This design was run with a modified .lib file in place of the original IHP SG13G2 PDK's. Gate delays, capacitances and power were changed (see the excerpt below), so these are not the results of the original IHP SG13G2. The PDK's .lef, .gds and wire RC files are unchanged.

[config.mk]
export PLATFORM = ihp-sg13g2
export DESIGN_NAME = alu19_issue_stage
export DESIGN_NICKNAME = d
export VERILOG_FILES = /design/src/rtl/alu19_issue_stage.sv
export SDC_FILE = /design/constraint.sdc
export NUM_CORES = 1
export LEC_CHECK = 0
export BUFFER_PORTS_ARGS = -buffer_cell sg13g2_buf_1
export CORE_UTILIZATION = 36
export CTS_CLUSTER_SIZE = 7
export DETAILED_ROUTE_END_ITERATION = 10
export GPL_TIMING_DRIVEN = 0
export LIB_FILES = /design/modified/sg13g2_stdcell_typ_1p20V_25C.lib
export PLACE_DENSITY = 0.51
export SLEW_MARGIN = 10
export SYNTH_ARGS = -nofsm -noshare
export SYNTH_HDL_FRONTEND = slang
export SYNTH_SLANG_ARGS = --single-unit
[constraint.sdc]
create_clock -name clk -period 1.6 [get_ports clk]
set_clock_uncertainty 0.1 [all_clocks]
set_input_delay 0.4 -clock clk [delete_from_list [all_inputs] [get_ports clk]]
set_output_delay 0.4 -clock clk [all_outputs]
set_load 0.1 [all_outputs]
[src/rtl/alu19_issue_stage.sv]
`default_nettype none
// ============================================================================
//  Module   : alu19_issue_stage
//  Purpose  : Issue stage in front of a 19-bit combinational ALU. Buffers
//             commands in a small FIFO, holds ALU operands stable for the
//             opcode's latency, captures the result and flags, and presents
//             them downstream over a valid/ready handshake.
//  Revision : 1.0 - initial release
// ============================================================================
module alu19_issue_stage #(
    parameter int DEPTH   = 4,
    parameter int DIV_LAT = 4
) (
    input  logic        clk,
    input  logic        rst_n,
    input  logic        in_valid,
    output logic        in_ready,
    input  logic [4:0]  in_opcode,
    input  logic [18:0] in_a,
    input  logic [18:0] in_b,
    output logic [18:0] alu_a,
    output logic [18:0] alu_b,
    output logic [4:0]  alu_opcode,
    input  logic [18:0] alu_result,
    output logic        out_valid,
    input  logic        out_ready,
    output logic [18:0] out_result,
    output logic [4:0]  out_opcode,
    output logic        out_zero,
    output logic        out_div0,
    output logic        out_illegal
);

    localparam int         PTR_W   = $clog2(DEPTH);
    localparam int         CNT_W   = PTR_W + 1;
    localparam int         WCNT_W  = $clog2(DIV_LAT + 1);
    localparam int         ENTRY_W = 5 + 19 + 19;
    localparam logic [4:0] OP_DIV  = 5'b00011;

    typedef enum logic [1:0] {
        IDLE = 2'd0,
        EXEC = 2'd1,
        WAIT = 2'd2,
        HOLD = 2'd3
    } state_t;

    state_t               state_q, state_d;
    logic [PTR_W-1:0]     wr_ptr_q, wr_ptr_d;
    logic [PTR_W-1:0]     rd_ptr_q, rd_ptr_d;
    logic [CNT_W-1:0]     count_q, count_d;
    logic [ENTRY_W-1:0]   mem_q [DEPTH];
    logic [ENTRY_W-1:0]   mem_d [DEPTH];
    logic [WCNT_W-1:0]    wcnt_q, wcnt_d;
    logic [18:0]          alu_a_q, alu_a_d;
    logic [18:0]          alu_b_q, alu_b_d;
    logic [4:0]           alu_opcode_q, alu_opcode_d;
    logic [18:0]          out_result_q, out_result_d;
    logic [4:0]           out_opcode_q, out_opcode_d;
    logic                 out_zero_q, out_zero_d;
    logic                 out_div0_q, out_div0_d;
    logic                 out_illegal_q, out_illegal_d;

    logic                 w_push;
    logic                 w_pop;
    logic                 w_capture;
    logic                 w_empty;
    logic [ENTRY_W-1:0]   w_head;
    logic                 w_is_div;
    logic                 w_illegal;
    logic                 w_div0;
    logic [18:0]          w_cap_result;

    // Handshake and opcode decode; in_ready depends on occupancy only, so a
    // pop on the same edge never makes room for a push into a full FIFO.
    always_comb begin
        in_ready  = (count_q != CNT_W'(DEPTH));
        w_push    = in_valid && in_ready;
        w_empty   = (count_q == '0);
        w_head    = mem_q[rd_ptr_q];
        w_is_div  = (alu_opcode_q == OP_DIV);
        w_illegal = !((alu_opcode_q <= 5'b01110) ||
                      ((alu_opcode_q >= 5'b10001) && (alu_opcode_q <= 5'b10011)));
        w_div0    = w_is_div && (alu_b_q == '0);
        if (w_div0) begin
            w_cap_result = 19'h7FFFF;
        end else if (w_illegal) begin
            w_cap_result = '0;
        end else begin
            w_cap_result = alu_result;
        end
    end

    // Sequencer: pop into the ALU operand registers, wait out the divide
    // latency, capture, then hold until the result is taken downstream.
    always_comb begin
        state_d   = state_q;
        wcnt_d    = wcnt_q;
        w_pop     = 1'b0;
        w_capture = 1'b0;
        case (state_q)
            IDLE: begin
                if (!w_empty) begin
                    w_pop   = 1'b1;
                    state_d = EXEC;
                end
            end
            EXEC: begin
                if (!w_is_div || (DIV_LAT == 1)) begin
                    w_capture = 1'b1;
                    state_d   = HOLD;
                end else begin
                    wcnt_d  = WCNT_W'(DIV_LAT - 2);
                    state_d = WAIT;
                end
            end
            WAIT: begin
                if (wcnt_q == '0) begin
                    w_capture = 1'b1;
                    state_d   = HOLD;
                end else begin
                    wcnt_d = wcnt_q - WCNT_W'(1);
                end
            end
            HOLD: begin
                if (out_ready) begin
                    if (!w_empty) begin
                        w_pop   = 1'b1;
                        state_d = EXEC;
                    end else begin
                        state_d = IDLE;
                    end
                end
            end
            default: state_d = IDLE;
        endcase
    end

    // FIFO storage, pointers and occupancy; pointers wrap naturally since
    // DEPTH is a power of two.
    always_comb begin
        mem_d    = mem_q;
        wr_ptr_d = wr_ptr_q;
        rd_ptr_d = rd_ptr_q;
        count_d  = count_q;
        if (w_push) begin
            mem_d[wr_ptr_q] = {in_opcode, in_a, in_b};
            wr_ptr_d        = wr_ptr_q + PTR_W'(1);
        end
        if (w_pop) begin
            rd_ptr_d = rd_ptr_q + PTR_W'(1);
        end
        case ({w_push, w_pop})
            2'b10:   count_d = count_q + CNT_W'(1);
            2'b01:   count_d = count_q - CNT_W'(1);
            default: count_d = count_q;
        endcase
    end

    // Operand registers load only on a pop; output registers only on capture.
    always_comb begin
        alu_a_d       = alu_a_q;
        alu_b_d       = alu_b_q;
        alu_opcode_d  = alu_opcode_q;
        out_result_d  = out_result_q;
        out_opcode_d  = out_opcode_q;
        out_zero_d    = out_zero_q;
        out_div0_d    = out_div0_q;
        out_illegal_d = out_illegal_q;
        if (w_pop) begin
            alu_opcode_d = w_head[42:38];
            alu_a_d      = w_head[37:19];
            alu_b_d      = w_head[18:0];
        end
        if (w_capture) begin
            out_result_d  = w_cap_result;
            out_opcode_d  = alu_opcode_q;
            out_zero_d    = (w_cap_result == '0);
            out_div0_d    = w_div0;
            out_illegal_d = w_illegal;
        end
    end

    // State register; reset discards queued and in-flight commands.
    always_ff @(posedge clk or negedge rst_n) begin
        if (!rst_n) begin
            state_q       <= IDLE;
            wr_ptr_q      <= '0;
            rd_ptr_q      <= '0;
            count_q       <= '0;
            wcnt_q        <= '0;
            alu_a_q       <= '0;
            alu_b_q       <= '0;
            alu_opcode_q  <= '0;
            out_result_q  <= '0;
            out_opcode_q  <= '0;
            out_zero_q    <= 1'b0;
            out_div0_q    <= 1'b0;
            out_illegal_q <= 1'b0;
            for (int i = 0; i < DEPTH; i++) begin
                mem_q[i] <= '0;
            end
        end else begin
            state_q       <= state_d;
            wr_ptr_q      <= wr_ptr_d;
            rd_ptr_q      <= rd_ptr_d;
            count_q       <= count_d;
            wcnt_q        <= wcnt_d;
            alu_a_q       <= alu_a_d;
            alu_b_q       <= alu_b_d;
            alu_opcode_q  <= alu_opcode_d;
            out_result_q  <= out_result_d;
            out_opcode_q  <= out_opcode_d;
            out_zero_q    <= out_zero_d;
            out_div0_q    <= out_div0_d;
            out_illegal_q <= out_illegal_d;
            mem_q         <= mem_d;
        end
    end

    assign alu_a       = alu_a_q;
    assign alu_b       = alu_b_q;
    assign alu_opcode  = alu_opcode_q;
    assign out_valid   = (state_q == HOLD);
    assign out_result  = out_result_q;
    assign out_opcode  = out_opcode_q;
    assign out_zero    = out_zero_q;
    assign out_div0    = out_div0_q;
    assign out_illegal = out_illegal_q;

endmodule
`default_nettype wire

[ihp-sg13g2_excerpts/config.mk]
# Some lines of ihp-sg13g2/config.mk
# A value set with ?= is a default, which the design's own settings replace.
export DONT_USE_CELLS += \
sg13g2_lgcp_1 \
sg13g2_sighold \
sg13g2_slgcp_1 \
sg13g2_dfrbp_2
export IO_PLACER_V ?= Metal2
export IO_PLACER_H ?= Metal3
export CORE_MARGIN ?= 17.5
export PLACE_DENSITY ?= 0.65
export MIN_ROUTING_LAYER    ?= Metal2
export MAX_ROUTING_LAYER    ?= Metal5
[ihp-sg13g2_excerpts/tech.lef]
# Some lines of ihp-sg13g2/lef/sg13g2_tech.lef
LAYER Metal2
  TYPE ROUTING ;
  DIRECTION VERTICAL ;
  PITCH 0.48 ;
  WIDTH 0.20 ;
END Metal2
LAYER Metal3
  TYPE ROUTING ;
  DIRECTION HORIZONTAL ;
  PITCH 0.42 ;
  WIDTH 0.20 ;
END Metal3
LAYER Metal4
  TYPE ROUTING ;
  DIRECTION VERTICAL ;
  PITCH 0.48 ;
  WIDTH 0.20 ;
END Metal4
LAYER Metal5
  TYPE ROUTING ;
  DIRECTION HORIZONTAL ;
  PITCH 0.42 ;
  WIDTH 0.20 ;
END Metal5
# Some lines of ihp-sg13g2/lef/sg13g2_stdcell.lef
SITE CoreSite
  CLASS CORE ;
  SIZE 0.48 BY 3.78 ;
END CoreSite
[ihp-sg13g2_excerpts/setRC.tcl]
# Some lines of ihp-sg13g2/setRC.tcl
# kohm/um and pF/um, for estimates until the routed wires are extracted.
set_layer_rc -layer Metal2 -resistance 2.53519E-03 -capacitance 1.69121E-04
set_layer_rc -layer Metal3 -resistance 1.54329E-03 -capacitance 1.82832E-04
set_layer_rc -layer Metal4 -resistance 6.31424E-04 -capacitance 1.66454E-04
set_layer_rc -layer Metal5 -resistance 6.84051E-04 -capacitance 8.57431E-05
set_wire_rc -signal -resistance 2.07259E-03 -capacitance 1.73072E-04
set_wire_rc -clock -resistance 2.48603E-03 -capacitance 1.44812E-04
[ihp-sg13g2_excerpts/modified/cells.lib]
/* modified .lib: these are not the original PDK's values */
/* Excerpt of the modified library that the flow read. Cells: for some kinds of gate, the type with
   the most instances after synthesis (run 1). Some cells of the worst setup path after synthesis
   (run 1) are included. Delay tables are given for some arcs of that path, cut to the rows and
   columns near its slews and loads. Of an arc's conditions, only those that set its delay on the
   path are kept. Further tables are examples, with their first few index points only. Other cells,
   attributes and tables are omitted. */
/* /design/modified/sg13g2_stdcell_typ_1p20V_25C.lib (modified) */
library (sg13g2_stdcell_typ_1p20V_25C) {
  delay_model : table_lookup;
  capacitive_load_unit (1,pf);
  leakage_power_unit : "1pW";
  time_unit : "1ns";
  voltage_unit : "1V";
  input_threshold_pct_fall : 50;
  input_threshold_pct_rise : 50;
  nom_voltage : 1.2;
  output_threshold_pct_fall : 50;
  output_threshold_pct_rise : 50;
  slew_lower_threshold_pct_fall : 20;
  slew_lower_threshold_pct_rise : 20;
  slew_upper_threshold_pct_fall : 80;
  slew_upper_threshold_pct_rise : 80;
  power_lut_template (POWER_7x7ds1) {
    variable_1 : input_transition_time;
    variable_2 : total_output_net_capacitance;
  }
  lu_table_template (TIMING_DELAY_7x7ds1) {
    variable_1 : input_net_transition;
    variable_2 : total_output_net_capacitance;
  }
  power_lut_template (passive_POWER_7x1ds1) {
    variable_1 : input_transition_time;
  }
  cell (sg13g2_a21oi_1) {
    area : 9.072;
    cell_leakage_power : 61.8176;
    pin (Y) {
      direction : "output";
      function : "!((A1*A2)+B1)";
    }
    pin (A1) {
      direction : "input";
      capacitance : 0.0037674;
      rise_capacitance : 0.0037324;
      fall_capacitance : 0.0038024;
    }
    pin (A2) {
      direction : "input";
      capacitance : 0.00381186;
      rise_capacitance : 0.00386977;
      fall_capacitance : 0.00375395;
    }
    pin (B1) {
      direction : "input";
      capacitance : 0.00359786;
      rise_capacitance : 0.003686;
      fall_capacitance : 0.00350974;
    }
  }
  cell (sg13g2_a21oi_2) {
    area : 14.5152;
    pin (Y) {
      direction : "output";
      function : "!((A1*A2)+B1)";
      timing () {
        related_pin : "A2";
        timing_sense : negative_unate;
        timing_type : combinational;
        cell_fall (TIMING_DELAY_7x7ds1) {
          index_1 ("0.3294, 0.6408");
          index_2 ("0.001, 0.0468");
          values ( \
            "0.0923707, 0.216522", \
            "0.11961, 0.28561" \
          );
        }
      }
    }
    pin (A1) {
      direction : "input";
      capacitance : 0.0072663;
      rise_capacitance : 0.00719764;
      fall_capacitance : 0.00733495;
    }
    pin (A2) {
      direction : "input";
      capacitance : 0.00760035;
      rise_capacitance : 0.0077142;
      fall_capacitance : 0.0074865;
    }
    pin (B1) {
      direction : "input";
      capacitance : 0.00705014;
      rise_capacitance : 0.00722706;
      fall_capacitance : 0.0068732;
    }
  }
  cell (sg13g2_and2_1) {
    area : 9.072;
    cell_leakage_power : 72.9333;
    pin (X) {
      direction : "output";
      function : "(A*B)";
      timing () {
        related_pin : "B";
        timing_sense : positive_unate;
        timing_type : combinational;
        cell_rise (TIMING_DELAY_7x7ds1) {
          index_1 ("0.0186, 0.0966, 0.174");
          index_2 ("0.0648, 0.108");
          values ( \
            "0.318641, 0.468191", \
            "0.358381, 0.508124", \
            "0.386461, 0.535985" \
          );
        }
      }
    }
    pin (A) {
      direction : "input";
      capacitance : 0.00254256;
      rise_capacitance : 0.00254437;
      fall_capacitance : 0.00254074;
    }
    pin (B) {
      direction : "input";
      capacitance : 0.00253612;
      rise_capacitance : 0.0025895;
      fall_capacitance : 0.00248274;
    }
  }
  cell (sg13g2_buf_8) {
    area : 23.5872;
    cell_leakage_power : 450.249;
    pin (X) {
      direction : "output";
      function : "A";
      timing () {
        related_pin : "A";
        timing_sense : positive_unate;
        timing_type : combinational;
        cell_rise (TIMING_DELAY_7x7ds1) {
          index_1 ("0.0186, 0.0966, 0.174");
          index_2 ("0.001, 0.1872");
          values ( \
            "0.0648097, 0.149305", \
            "0.108667, 0.194526", \
            "0.1372, 0.225337" \
          );
        }
      }
      internal_power () {
        related_pin : "A";
        rise_power (POWER_7x7ds1) {
          index_1 ("0.0186, 0.0966");
          index_2 ("0.001, 0.1872");
          values ( \
            "0.0380132, 0.0423607", \
            "0.0372644, 0.0402727" \
          );
        }
      }
    }
    pin (A) {
      direction : "input";
      capacitance : 0.00985065;
      rise_capacitance : 0.0100152;
      fall_capacitance : 0.00968613;
    }
  }
  cell (sg13g2_dfrbpq_1) {
    area : 48.9888;
    cell_leakage_power : 342.046;
    pin (Q) {
      direction : "output";
      function : "IQ";
      timing () {
        related_pin : "CLK";
        timing_sense : non_unate;
        timing_type : rising_edge;
        cell_rise (TIMING_DELAY_7x7ds1) {
          index_1 ("0.0186, 0.0966");
          index_2 ("0.001, 0.0234");
          values ( \
            "0.139118, 0.197185", \
            "0.172556, 0.231135" \
          );
        }
      }
    }
    pin (CLK) {
      direction : "input";
      capacitance : 0.00326822;
      rise_capacitance : 0.00350383;
      fall_capacitance : 0.00299334;
      internal_power () {
        rise_power (passive_POWER_7x1ds1) {
          index_1 ("0.0186, 0.0966, 0.174");
          values ( \
            "0.010384, 0.0100209, 0.0100457" \
          );
        }
      }
    }
    pin (D) {
      direction : "input";
      capacitance : 0.00167515;
      rise_capacitance : 0.00166325;
      fall_capacitance : 0.00168707;
    }
    pin (RESET_B) {
      direction : "input";
      capacitance : 0.00600226;
      rise_capacitance : 0.00601398;
      fall_capacitance : 0.00599249;
    }
    ff (IQ,IQN) {
      clear : "RESET_B'";
      clocked_on : "CLK";
      next_state : "D";
    }
  }
  cell (sg13g2_inv_1) {
    area : 5.4432;
    cell_leakage_power : 37.8019;
    pin (Y) {
      direction : "output";
      function : "!(A)";
      timing () {
        related_pin : "A";
        timing_sense : negative_unate;
        timing_type : combinational;
        cell_rise (TIMING_DELAY_7x7ds1) {
          index_1 ("0.0186, 0.0966, 0.174");
          index_2 ("0.001, 0.0234, 0.039");
          values ( \
            "0.024472, 0.101027, 0.152483", \
            "0.0474017, 0.151581, 0.205087", \
            "0.0588566, 0.191626, 0.251372" \
          );
        }
      }
    }
    pin (A) {
      direction : "input";
      capacitance : 0.00375636;
      rise_capacitance : 0.00382415;
      fall_capacitance : 0.00368858;
    }
  }
  cell (sg13g2_mux2_1) {
    area : 18.144;
    cell_leakage_power : 91.1454;
    pin (X) {
      direction : "output";
      function : "(!S*A0)+(S*A1)";
      timing () {
        related_pin : "S";
        timing_sense : negative_unate;
        timing_type : combinational;
        when : "(A0 * !A1)";
        cell_fall (TIMING_DELAY_7x7ds1) {
          index_1 ("0.0186, 0.0966, 0.174");
          index_2 ("0.001, 0.0234, 0.039");
          values ( \
            "0.113658, 0.167841, 0.197465", \
            "0.141033, 0.195158, 0.224882", \
            "0.158478, 0.212505, 0.242352" \
          );
        }
      }
      internal_power () {
        related_pin : "S";
        rise_power (POWER_7x7ds1) {
          index_1 ("0.0186, 0.0966");
          index_2 ("0.001, 0.0234");
          values ( \
            "0.00608144, 0.00633644", \
            "0.00602024, 0.00626231" \
          );
        }
      }
    }
    pin (A0) {
      direction : "input";
      capacitance : 0.00291958;
      rise_capacitance : 0.00296416;
      fall_capacitance : 0.00287498;
    }
    pin (A1) {
      direction : "input";
      capacitance : 0.00302884;
      rise_capacitance : 0.00307325;
      fall_capacitance : 0.00298444;
    }
    pin (S) {
      direction : "input";
      capacitance : 0.00530283;
      rise_capacitance : 0.00535142;
      fall_capacitance : 0.00525423;
    }
  }
  cell (sg13g2_nand2_1) {
    area : 7.2576;
    cell_leakage_power : 58.4968;
    pin (Y) {
      direction : "output";
      function : "!(A*B)";
      timing () {
        related_pin : "A";
        timing_sense : negative_unate;
        timing_type : combinational;
        cell_rise (TIMING_DELAY_7x7ds1) {
          index_1 ("0.0186, 0.0966");
          index_2 ("0.001, 0.0234, 0.039");
          values ( \
            "0.0265801, 0.101627, 0.152212", \
            "0.0511356, 0.15153, 0.20392" \
          );
        }
      }
    }
    pin (A) {
      direction : "input";
      capacitance : 0.00395372;
      rise_capacitance : 0.00401087;
      fall_capacitance : 0.00389658;
    }
    pin (B) {
      direction : "input";
      capacitance : 0.00408002;
      rise_capacitance : 0.00424156;
      fall_capacitance : 0.00391847;
    }
  }
  cell (sg13g2_nor2_2) {
    area : 10.8864;
    pin (Y) {
      direction : "output";
      function : "!(A+B)";
      timing () {
        related_pin : "B";
        timing_sense : negative_unate;
        timing_type : combinational;
        cell_rise (TIMING_DELAY_7x7ds1) {
          index_1 ("0.0186, 0.0966, 0.174");
          index_2 ("0.001, 0.0234");
          values ( \
            "0.0310609, 0.0993172", \
            "0.0515849, 0.133242", \
            "0.062146, 0.161613" \
          );
        }
      }
    }
    pin (A) {
      direction : "input";
      capacitance : 0.00562922;
      rise_capacitance : 0.00558487;
      fall_capacitance : 0.00567357;
    }
    pin (B) {
      direction : "input";
      capacitance : 0.00543619;
      rise_capacitance : 0.00557859;
      fall_capacitance : 0.00529378;
    }
  }
  cell (sg13g2_nor4_1) {
    area : 10.8864;
    cell_leakage_power : 41.9;
    pin (Y) {
      direction : "output";
      function : "!(A+B+C+D)";
    }
    pin (A) {
      direction : "input";
      capacitance : 0.00289715;
      rise_capacitance : 0.00286383;
      fall_capacitance : 0.00293046;
    }
    pin (B) {
      direction : "input";
      capacitance : 0.00291291;
      rise_capacitance : 0.00290405;
      fall_capacitance : 0.00292176;
    }
    pin (C) {
      direction : "input";
      capacitance : 0.00288316;
      rise_capacitance : 0.00289658;
      fall_capacitance : 0.00286973;
    }
    pin (D) {
      direction : "input";
      capacitance : 0.00274761;
      rise_capacitance : 0.00283673;
      fall_capacitance : 0.00265851;
    }
  }
  cell (sg13g2_o21ai_1) {
    area : 9.072;
    cell_leakage_power : 46.8568;
    pin (Y) {
      direction : "output";
      function : "!((A1+A2)*B1)";
      timing () {
        related_pin : "A1";
        timing_sense : negative_unate;
        timing_type : combinational;
        cell_rise (TIMING_DELAY_7x7ds1) {
          index_1 ("0.0186, 0.0966, 0.174");
          index_2 ("0.001, 0.0234, 0.039");
          values ( \
            "0.0868939, 0.290715, 0.430279", \
            "0.123953, 0.332842, 0.472774", \
            "0.148049, 0.368895, 0.509339" \
          );
        }
      }
    }
    pin (A1) {
      direction : "input";
      capacitance : 0.0047876;
      rise_capacitance : 0.00491914;
      fall_capacitance : 0.00465607;
    }
    pin (A2) {
      direction : "input";
      capacitance : 0.00474365;
      rise_capacitance : 0.00500911;
      fall_capacitance : 0.0044782;
    }
    pin (B1) {
      direction : "input";
      capacitance : 0.00455767;
      rise_capacitance : 0.00468546;
      fall_capacitance : 0.00442989;
    }
  }
  cell (sg13g2_or4_1) {
    area : 14.5152;
    cell_leakage_power : 91.8407;
    pin (X) {
      direction : "output";
      function : "(A+B+C+D)";
      timing () {
        related_pin : "A";
        timing_sense : positive_unate;
        timing_type : combinational;
        cell_rise (TIMING_DELAY_7x7ds1) {
          index_1 ("0.0186, 0.0966");
          index_2 ("0.001, 0.0234, 0.039");
          values ( \
            "0.085113, 0.172861, 0.228534", \
            "0.139394, 0.226949, 0.282641" \
          );
        }
      }
    }
    pin (A) {
      direction : "input";
      capacitance : 0.00251021;
      rise_capacitance : 0.00252299;
      fall_capacitance : 0.00249744;
    }
    pin (B) {
      direction : "input";
      capacitance : 0.00242224;
      rise_capacitance : 0.00245628;
      fall_capacitance : 0.0023882;
    }
    pin (C) {
      direction : "input";
      capacitance : 0.00239046;
      rise_capacitance : 0.00243991;
      fall_capacitance : 0.00234102;
    }
    pin (D) {
      direction : "input";
      capacitance : 0.00231082;
      rise_capacitance : 0.00241197;
      fall_capacitance : 0.00220967;
    }
  }
  cell (sg13g2_xnor2_1) {
    area : 14.5152;
    cell_leakage_power : 122.703;
    pin (Y) {
      direction : "output";
      function : "!(A^B)";
      timing () {
        related_pin : "A";
        timing_sense : non_unate;
        timing_type : combinational;
        cell_rise (TIMING_DELAY_7x7ds1) {
          index_1 ("0.0186, 0.0966");
          index_2 ("0.001, 0.0234, 0.039");
          values ( \
            "0.0451488, 0.154724, 0.229368", \
            "0.0680084, 0.181424, 0.25637" \
          );
        }
      }
    }
    pin (A) {
      direction : "input";
      capacitance : 0.00663371;
      rise_capacitance : 0.00667288;
      fall_capacitance : 0.00659455;
    }
    pin (B) {
      direction : "input";
      capacitance : 0.00600421;
      rise_capacitance : 0.00602934;
      fall_capacitance : 0.00597907;
    }
  }
}
Results with the modified .lib:
# Word level (Yosys, flattened, before mapping)
# Cells that the tools add are included.
[totals] register_bits=254 in_bits=66 word_cells=81
[op_classes] muxes=24 n_eq_ne=12 addsub=5 order_cmp=6 bitwise=2 n_reduce_logical=15
[ops] op="$bwmux 172" n=1
[ops] op="$mux 43" n=3
[ops] op="$bmux 43 s2" n=1
[ops] op="$demux 43 s2" n=1
[ops] op="$logic_not 19->1" n=2
[ops] op="$mux 19" n=2
[ops] op="$pmux 3 s2" n=2
[ops] op="$ne 2x2->1 const B" n=4
[ops] op="$pmux 2 s4" n=1
[ops] op="$eq 2x2->1 const B" n=3
[ops] op="$ge 3x3->1 const B" n=2
[ops] op="$logic_not 3->1" n=2
[ops] op="$mux 1" n=6
[ops] op="$mux 2" n=3
[ops] op="$mux 3" n=2
[ops] op="$not 2->3" n=2
[ops] op="$reduce_and 3->1" n=2
[ops] op="$sub 3x1->3 const B" n=2
[ops] op="$eq 5x2->1 const B" n=1
[ops] op="$ge 5x5->1 const B" n=1
[ops] op="$le 5x4->1 const B" n=1
[ops] op="$le 5x5->1 const B" n=1
[ops] op="$add 2x1->2 const B" n=2
[ops] op="$eq 2x1->1 const B" n=2
[ops] op="10 further kinds" n=15

# Longest topological paths before layout
# Gate-level depths: netlist (run 1).
[depth] ltp_word=6 ltp_mapped=8 depth_no_buf=5

# Worst setup path after synthesis (run 1)
# OpenSTA, ideal clock, no wires.
[synth_path] path_type="register to register" from="register state_q[0]" to="register alu_b_q[16], in the netlist alu_b[16]" path_buffers=3 t_arrival_ns=1.375 required_ns=1.391 setup_ns=0.109 synth_period_minus_slack_ns=1.585 path_slack_ns=0.015 stages_incl_launch_ff=8 cell_sequence="dfrbpq_1 -> buf_8 -> and2_1 -> a21oi_2 -> nor2_2 -> buf_8 -> buf_8 -> mux2_1"
[synth_between] elab_chain_len=2 elab_cells_between_ends=3 cone_classes="eq/ne: 1; mux: 1; reduce/logical: 1"
[synth_rtl] item="start: declaration" line_no="47" rtl="state_t state_q, state_d;"
[synth_rtl] item="start signal: assignment" line_no="203" rtl="state_q <= state_d;"
[synth_rtl] item="$eq 2x2->1"
[synth_rtl] item="via out_valid" line_no="25" rtl="output logic out_valid,"
[synth_rtl] item="$pmux 1 s2" line_no="100" rtl="case (state_q)"
[synth_rtl] item="end signal: assignment" line_no="209" rtl="alu_b_q <= alu_b_d;"
[synth_rtl] item="end: declaration" line_no="55" rtl="logic [18:0] alu_b_q, alu_b_d;"
# The timed path passes the listed nets, and every way through them passes these cells.
# A chain may end at the register's enable or synchronous reset.

# Worst setup path after layout (run 1)
[layout_path] from="register count_q[0]" to="register mem_q[9] (netlist bit)"
[layout_between] elab_chain_len=2
[layout_rtl] item="start: declaration" line_no="50" rtl="logic [CNT_W-1:0] count_q, count_d;"
[layout_rtl] item="start signal: assignment" line_no="206" rtl="count_q <= count_d;"
[layout_rtl] item="$ne 3x3->1" line_no="76" rtl="in_ready = (count_q != CNT_W'(DEPTH));"
[layout_rtl] item="$logic_and 1x1->1" line_no="77" rtl="w_push = in_valid && in_ready;"
[layout_rtl] item="end signal: assignment" line_no="216" rtl="mem_q <= mem_d;"
[layout_rtl] item="end: declaration" line_no="51" rtl="logic [ENTRY_W-1:0] mem_q [DEPTH];"
# No other way between the ends.

# Cells and area after synthesis (run 1), for the excerpt's cell types
[synth_cells_by_type] cell_type="dfrbpq_1" n=254 total_area_um2=12443.2
[synth_cells_by_type] cell_type="mux2_1" n=220 total_area_um2=3991.7
[synth_cells_by_type] cell_type="nand2_1" n=29 total_area_um2=210.5
[synth_cells_by_type] cell_type="o21ai_1" n=26 total_area_um2=235.9
[synth_cells_by_type] cell_type="a21oi_1" n=24 total_area_um2=217.7
[synth_cells_by_type] cell_type="buf_8" n=23 total_area_um2=542.5
[synth_cells_by_type] cell_type="nor4_1" n=9 total_area_um2=98.0
[synth_cells_by_type] cell_type="inv_1" n=6 total_area_um2=32.7
[synth_cells_by_type] cell_type="xnor2_1" n=5 total_area_um2=72.6
[synth_cells_by_type] cell_type="a21oi_2" n=2 total_area_um2=29.0
[synth_cells_by_type] cell_type="or4_1" n=2 total_area_um2=29.0
[synth_cells_by_type] cell_type="nor2_2" n=2 total_area_um2=21.8
[synth_cells_by_type] cell_type="and2_1" n=2 total_area_um2=18.1
[synth_cells_by_type] cell_type="other types (21)" n=101 total_area_um2=2469.2
[synth_cells_by_type] cell_type="all cells" n=705 total_area_um2=20411.8

# Slew, load and delay along the worst setup path after synthesis (run 1)
# OpenSTA, ideal clock, no wires.
[synth_launch] path_type="register to register" launch_clock_arrival_ns=0.0000
[synth_path_arcs] cell_type="dfrbpq_1" arc="CLK->Q" edge_in_out="rise->rise" input_transition_ns=0.0000 fanout=1 load_pF=0.0100 arc_delay_ns=0.1545
[synth_path_arcs] cell_type="buf_8" arc="A->X" edge_in_out="rise->rise" input_transition_ns=0.0461 fanout=10 load_pF=0.0345 arc_delay_ns=0.0956
[synth_path_arcs] cell_type="and2_1" arc="B->X" edge_in_out="rise->rise" input_transition_ns=0.0368 fanout=2 load_pF=0.1077 arc_delay_ns=0.4765
[synth_path_arcs] cell_type="a21oi_2" arc="A2->Y" edge_in_out="rise->fall" input_transition_ns=0.5544 fanout=5 load_pF=0.0178 arc_delay_ns=0.1688
[synth_path_arcs] cell_type="nor2_2" arc="B->Y" edge_in_out="fall->rise" input_transition_ns=0.1125 fanout=3 load_pF=0.0161 arc_delay_ns=0.1114
[synth_path_arcs] cell_type="buf_8" arc="A->X" edge_in_out="rise->rise" input_transition_ns=0.0967 fanout=10 load_pF=0.0584 arc_delay_ns=0.1352
[synth_path_arcs] cell_type="buf_8" arc="A->X" edge_in_out="rise->rise" input_transition_ns=0.0522 fanout=10 load_pF=0.0535 arc_delay_ns=0.1077
[synth_path_arcs] cell_type="mux2_1" arc="S->X" edge_in_out="rise->fall" input_transition_ns=0.0476 fanout=1 load_pF=0.0017 arc_delay_ns=0.1255
[synth_path_end] t_arrival_ns=1.3752 required_ns=1.3905 path_slack_ns=0.0153

Results with the modified .lib:
==> results of run 1 <==
## power by group through the flow
stage                     sequential (W)  combinational [W]  clock [W]
after floorplan                   0.0158            0.00469          0
after global placement            0.0138            0.00907          0
after detailed placement          0.0135            0.00941          0
after CTS                         0.0134            0.00977    0.00650
after global routing              0.0137             0.0104    0.00674
final                             0.0134            0.00976    0.00642
## kinds of logic after synthesis
logic type                count (synthesis)
buffers and inverters                    55
xor gates and xnor gates                  7
muxes                                   266
and+or+nand+nor                          66
AOI/OAI and AO/OA                        57
DFF                                     254
## flip-flops by register name, indices dropped and copies added (netlist names), 3 cells and up
signal and flops:
mem_q 172, alu_a 19, alu_b 19, out_result 19
alu_opcode 5, out_opcode 5, count_q 3, wcnt_q 3
## through the flow
stage	hold WS, ns	setup WS [ns]	area, um2	util [%]	std cells
final	0.122	0.0602	24800	44.6	1000
after CTS	0.109	0.00801	24600	44.1	993
after global placement	0.166	-7.29	21400	38.4	842
after floorplan	0.158	0.0153	20400	-	705
after detailed placement	0.167	-0.703	22000	39.5	926
after global routing	0.0945	-0.0501	24800	44.6	1000
## area by class of cell
class	count	share of cell area [%]
multi-input cells	396	28.2
repair buffers	245	8.98
flip-flops and latches	254	50.1
clock buffers	50	8.34
plain buffers	49	4.23
inverters	6	0.131
## cell usage after synthesis, types with 3 or more instances
library cell,count
a21oi_1,24
a22oi_1,4
buf_1,11
buf_16,6
buf_2,4
buf_4,5
buf_8,23
dfrbpq_1,254
inv_1,6
mux2_1,220
mux2_2,3
mux4_1,43
nand2_1,29
nand3_1,3
nor2_1,3
nor2b_1,3
nor3_1,3
nor4_1,9
o21ai_1,26
xnor2_1,5
## routing by layer
metal	vias to the layer above	global-route usage [%]	share of wire (%)
Metal1	3431	-	-
Metal2	3073	15.4	51
Metal3	19	12.3	49
Metal4	0	0	0.73
Metal5	-	0	0
## worst reg2reg max path: cells and delay by family (launching register included)
kind            cells  stage delay [ns]
buf+inv             5             0.73
flops               1             0.19
simple gates        2             0.14
compound gates      1             0.14
mux                 1             0.14
## timing repair
| action | in CTS | in global routing |
|---|---|---|
| setup endpoints to repair | 259 | 126 |
| resized for setup | 82 | 34 |
| cloned | 0 | 0 |
| pin swaps | 8 | 16 |
| setup buffers | 18 | 8 |
## path summary, 6_finish.rpt
check	startpoint	end	depth (start not counted)
min	out_ready	state_q[1]	2
max reg2reg	count_q[0]	mem_q[9]	9
max	count_q[0]	mem_q[9]	9
min in group asynchronous	rst_n	out_result[14]	2
min reg2reg	mem_q[15]	mem_q[15]	1
max in group asynchronous	rst_n	mem_q[56]	5
==> results.toml, run 1 <==
[global_routing]
first_global_vias = 7663
grt_overflow = 0
grt_antenna_before_repair = 0
largest_net_degree_at_the_start_of_global_routing = 9
grt_pass1_wl_um = 58300
track_usage_pct = 6.85

[floorplanning]
core_area_um2 = 55700
rows = 62
die_h_um = 273
dieWidth_um = 273
design.die.area_um2 = 74600
top_level_ports = 138
tap_cells = 0
initial_utilization_pct = 36.7

[power]
totalPowerFinal_w = 0.0296
vdd.ir_drop.worst_mv = 9.27
powerDensity_nw_per_um2 = 1190
p_leak_nw = 1130
share_seq_of_total_power_pct = 45.3
power_frac_clock_pct = 21.7
power_switching_share_pct = 31.2
cell_internal_pwr_w = 0.0204
p_sw_w = 0.00922
p_comb_share_pct = 33.0

[place]
gp_congestion = 0.497
place_hpwl_um = 28900
io_buffers = 137

[yosys]
synth_compound_gate_area_share_pct = 2.65
ys_seq_area_share_pct = 61.0
post_synth_xor_area_fraction_pct = 0.498
yosys.cell_types.count = 34
synthDominantAreaCellType = "dfrbpq_1"
warnings_from_yosys = 1
syn_inst = 705
yosys.area_share.simple_pct = 2.94
netlist_top_cells_area = "dfrbpq_1 61%, mux2_1 20%, mux4_1 8.0%"
postSynthRegisterBits = 254
synth_area_um2 = 20400
yosys_most_used_dff = "dfrbpq_1"
muxShareOfSynthArea_pct = 27.9
netlist.area_leader.share_pct = 61.0
combinational_family_with_the_most_area_after_synthesis = "multiplexers"
postSynthNetCount = 771
post_synth.cell_area_avg_um2 = 29.0

[layout]
multi_input_comb_area_um2 = 7000
fraction_of_layout_cells_with_a_size_suffix_above_1_pct = 16.9
mostFrequentLayoutCell = "dfrbpq_1"
number_of_filler_instances_in_the_final_layout = 3091
syn2layout_area_growth_pct = 21.7
area.sequential_um2 = 12500
leading_cell_types_in_the_layout_fill_and_taps_excluded = "248 x dfrbpq_1, 220 x mux2_1, 203 x buf_1"
diodes = 0
fin_nets = 1064

[timing]
fanout_violations = 0
slew_of_the_pin_with_the_lowest_slew_margin_ns = 0.533
setup_tns_ns = 0
setup-violations-final = 0
setup_repair_after_global_routing_missed_its_margin = "yes"
clock.fmax_ghz = 0.649
max-slew-margin-rel_pct = 78.7
period_share_pct = 96.2
report.final.hold_viol_count = 0
post-route-min-period_ns = 1.54
max_slew_violations = 0

[worst_setup_path]
arrival_ns = 1.72
critPathTopFamily = "buffers and inverters"
setup.worst_path.start_class = "flip-flop"
critical_path.n_buffers_inverters = 5
worst-path-max-fanout = 8
worst-r2r-setup-slack_ns = 0.06
crit_chain = "buf_16 > nor2_2 > a21oi_2 > buf_1 > nand3_1 > buf_4 > buf_8 > buf_2 > mux2_1"
delay_contributed_by_the_slowest_stage_of_the_critical_path_ns = 0.19
timing.setup.critical_path_class = "flip-flop to flip-flop"
cp_data_required_time_ns = 1.78
critical_path.endpoint_type = "flip-flop"
crit_slowest_cell = "dfrbpq_1"

[route]
post_detailed_route_via_to_cell_ratio = 6.52
metal3RoutedLength_um = 19000
detailroute.wirelength.metal4_um = 287
first_iter_violations = 219
detail_route.first_pass.iterations = 4
postRouteWirelength_um = 39100
antenna_left = 0
drc = 0
routedWlPerCell_um = 39.1
routed-via-count = 6523
drt-metal2-wl_um = 19800

[clocking]
tritoncts = "built"
worstSkewPairLatency_ns = 0.38
clock_tree.root_cell = "buf_8"
cts_sinks = 254
cts_inserted_buffers = 46
cts-htree-levels = 3
clk_pin_slew_worst_paths_ns = 0.03
cts_buffer_depth = 3
ctsHoldBuffers = 0

[job]
drv_cap = 0

[worst_hold_path]
worstHoldPathType = "primary input to flip-flop"

[run_status]
status = "complete, no violations"
(Power assumes the default switching activity.)
==> run 2: changes to the inputs <==
Settings changed: CELL_PAD_IN_SITES_DETAIL_PLACEMENT from default to 0, CELL_PAD_IN_SITES_GLOBAL_PLACEMENT from default to 1, PLACE_DENSITY 0.51 to 0.58.
Results with the modified .lib:
==> run 2 against run 1 <==
Compared with the run above: wire length grew 5.7%; sequential power about the same; sequential share of layout area increased by 0.39 points; critical path depth decreased by 5; flip-flop and latch count did not move; first-iteration DRC count up 5.5%; combinational power about the same; critical path type is now flip-flop to output port; largest cell class unchanged; highest routed layer unchanged.
==> results.toml, run 2 (synthesized netlist as in run 1, its figures left out) <==
[run_status]
status = "complete, no violations"

[route]
highest_layer = "Metal4"
first_iter_violations = 231
detailroute.wirelength.metal4_um = 343
postRouteWirelength_um = 41300
routed-via-count = 6654
antenna_left = 0
detail_route.first_pass.iterations = 4
metal3RoutedLength_um = 18500
post_detailed_route_via_to_cell_ratio = 6.72
routedWlPerCell_um = 41.7
drc = 0
drt-metal2-wl_um = 22400

[worst_setup_path]
timing.setup.critical_path_class = "flip-flop to output port"
reg2regPathDepth = 9
arrival_ns = 1.02
worst_r2r_endpoint = "mem_q[116]"
critical_path.endpoint_type = "output port"
worst-r2r-setup-slack_ns = 0.09
critical_path.reg2reg.startpoint = "count_q[0]"
cp_data_required_time_ns = 1.10
setup.worst_path.start_class = "flip-flop"
worst-path-max-fanout = 8

[global_routing]
track_usage_pct = 7.20
largest_net_degree_at_the_start_of_global_routing = 9
grt_pass1_wl_um = 61200
grt_antenna_before_repair = 0
first_global_vias = 7569
grt_overflow = 0

[floorplanning]
die_h_um = 273
tap_cells = 0
top_level_ports = 138
design.die.area_um2 = 74600
rows = 62
initial_utilization_pct = 36.7
dieWidth_um = 273
core_area_um2 = 55700

[clocking]
worstSkewPairLatency_ns = 0.38
cts_buffer_depth = 3
cts-htree-levels = 3
tritoncts = "built"
cts_sinks = 254
clock_tree.root_cell = "buf_8"
clk_pin_slew_worst_paths_ns = 0.03
ctsHoldBuffers = 0
cts_inserted_buffers = 46

[timing]
fanout_violations = 0
setup_slack_ns = 0.0762
period_share_pct = 95.2
max_slew_violations = 0
setup-violations-final = 0
post-route-min-period_ns = 1.52
clock.fmax_ghz = 0.656
setup_tns_ns = 0
max-slew-margin-rel_pct = 78.9
report.final.hold_viol_count = 0
slew_of_the_pin_with_the_lowest_slew_margin_ns = 0.530
setup_repair_after_global_routing_missed_its_margin = "yes"

[power]
power_frac_clock_pct = 21.7
p_sw_w = 0.00935
p_comb_share_pct = 32.8
share_seq_of_total_power_pct = 45.5
totalPowerFinal_w = 0.0297
power_switching_share_pct = 31.5
p_leak_nw = 1130
vdd.ir_drop.worst_mv = 12.9
cell_internal_pwr_w = 0.0203
powerDensity_nw_per_um2 = 1200

[worst_hold_path]
hp-start = "in_a[15]"
hold-path-cell-count = 2
hold_path_endpoint = "mem_q[163]"
worstHoldPathType = "primary input to flip-flop"

[place]
place_hpwl_um = 31600
io_buffers = 137
post_dp_cell_area_um2 = 22000
preCtsSetupSlack_ns = -0.704
gp_congestion = 0.475

[layout]
fin_nets = 1054
fraction_of_layout_cells_with_a_size_suffix_above_1_pct = 17.3
layout.cell_area.non_filler_um2 = 24600
mostFrequentLayoutCell = "dfrbpq_1"
diodes = 0
syn2layout_area_growth_pct = 20.7
flip_flop_count_of_the_largest_register_after_layout = 172
top_register = "mem_q"
leading_cell_types_in_the_layout_fill_and_taps_excluded = "249 x dfrbpq_1, 220 x mux2_1, 184 x buf_1"

[job]
drv_cap = 0
## run 2: changes by cell type in the layout (fill, tap and decap cells not counted)
cell,change
buf_1,-19
nor3_1,+1
nor3_2,-1
buf_8,+1
dfrbpq_1,+1
buf_2,+7
buf_4,+5
a21oi_2,-5
buf_16,-4
a21oi_1,+5
dfrbpq_2,-1
## run 2: critical path, stage by stage, from the launching register on
cell and delay (ns):
dfrbpq_1 0.17, buf_8 0.09, buf_8 0.09, and2_2 0.16, buf_8 0.14
## run 2: worst max-delay path by stage
stage                    start        endpoint  cells after the start
floorplan           state_q[0]       alu_b[16]                      7
global placement         rst_n  out_result[11]                      1
detailed placement  state_q[1]       alu_b[17]                     10
CTS                      rst_n      mem_q[136]                      5
global route        count_q[0]        in_ready                      4
finish              state_q[1]       out_valid                      4
## run 2: repair_timing
action	4_1_cts	5_1_grt
setup buffers	8	5
setup endpoints to repair	244	207
resized for setup	84	29
pin swaps	8	6
## run 2: layer usage
metal   GRT usage [%]  vias up
Metal1              -     3421
Metal2           17.5     3181
Metal3           11.8       52
Metal4              0        0
Metal5              0        -
## run 2: through the flow
step	util, %	std cells	hold WS (ns)
after floorplan	-	705	0.158
final	44.3	990	0.145
after global routing	44.3	990	0.108
after detailed placement	39.6	927	0.166
after CTS	44.0	985	0.110
after global placement	38.4	842	0.166
## run 2: power groups by stage
stage	logic (W)	clock network (W)	registers, W
after global placement	0.00908	0	0.0137
after CTS	0.00979	0.00649	0.0135
after detailed placement	0.00946	0	0.0136
final	0.00974	0.00643	0.0135
after floorplan	0.00469	0	0.0158
after global routing	0.0104	0.00673	0.0138
## run 2: final cells by class
cell class              instances  area, um2
flip-flops and latches        254      12500
clock buffers                  50       2070
plain buffers                  49       1030
fillers                      3129      31000
repair buffers                235       2090
inverters                       6       32.7
multi-input cells             396       6960
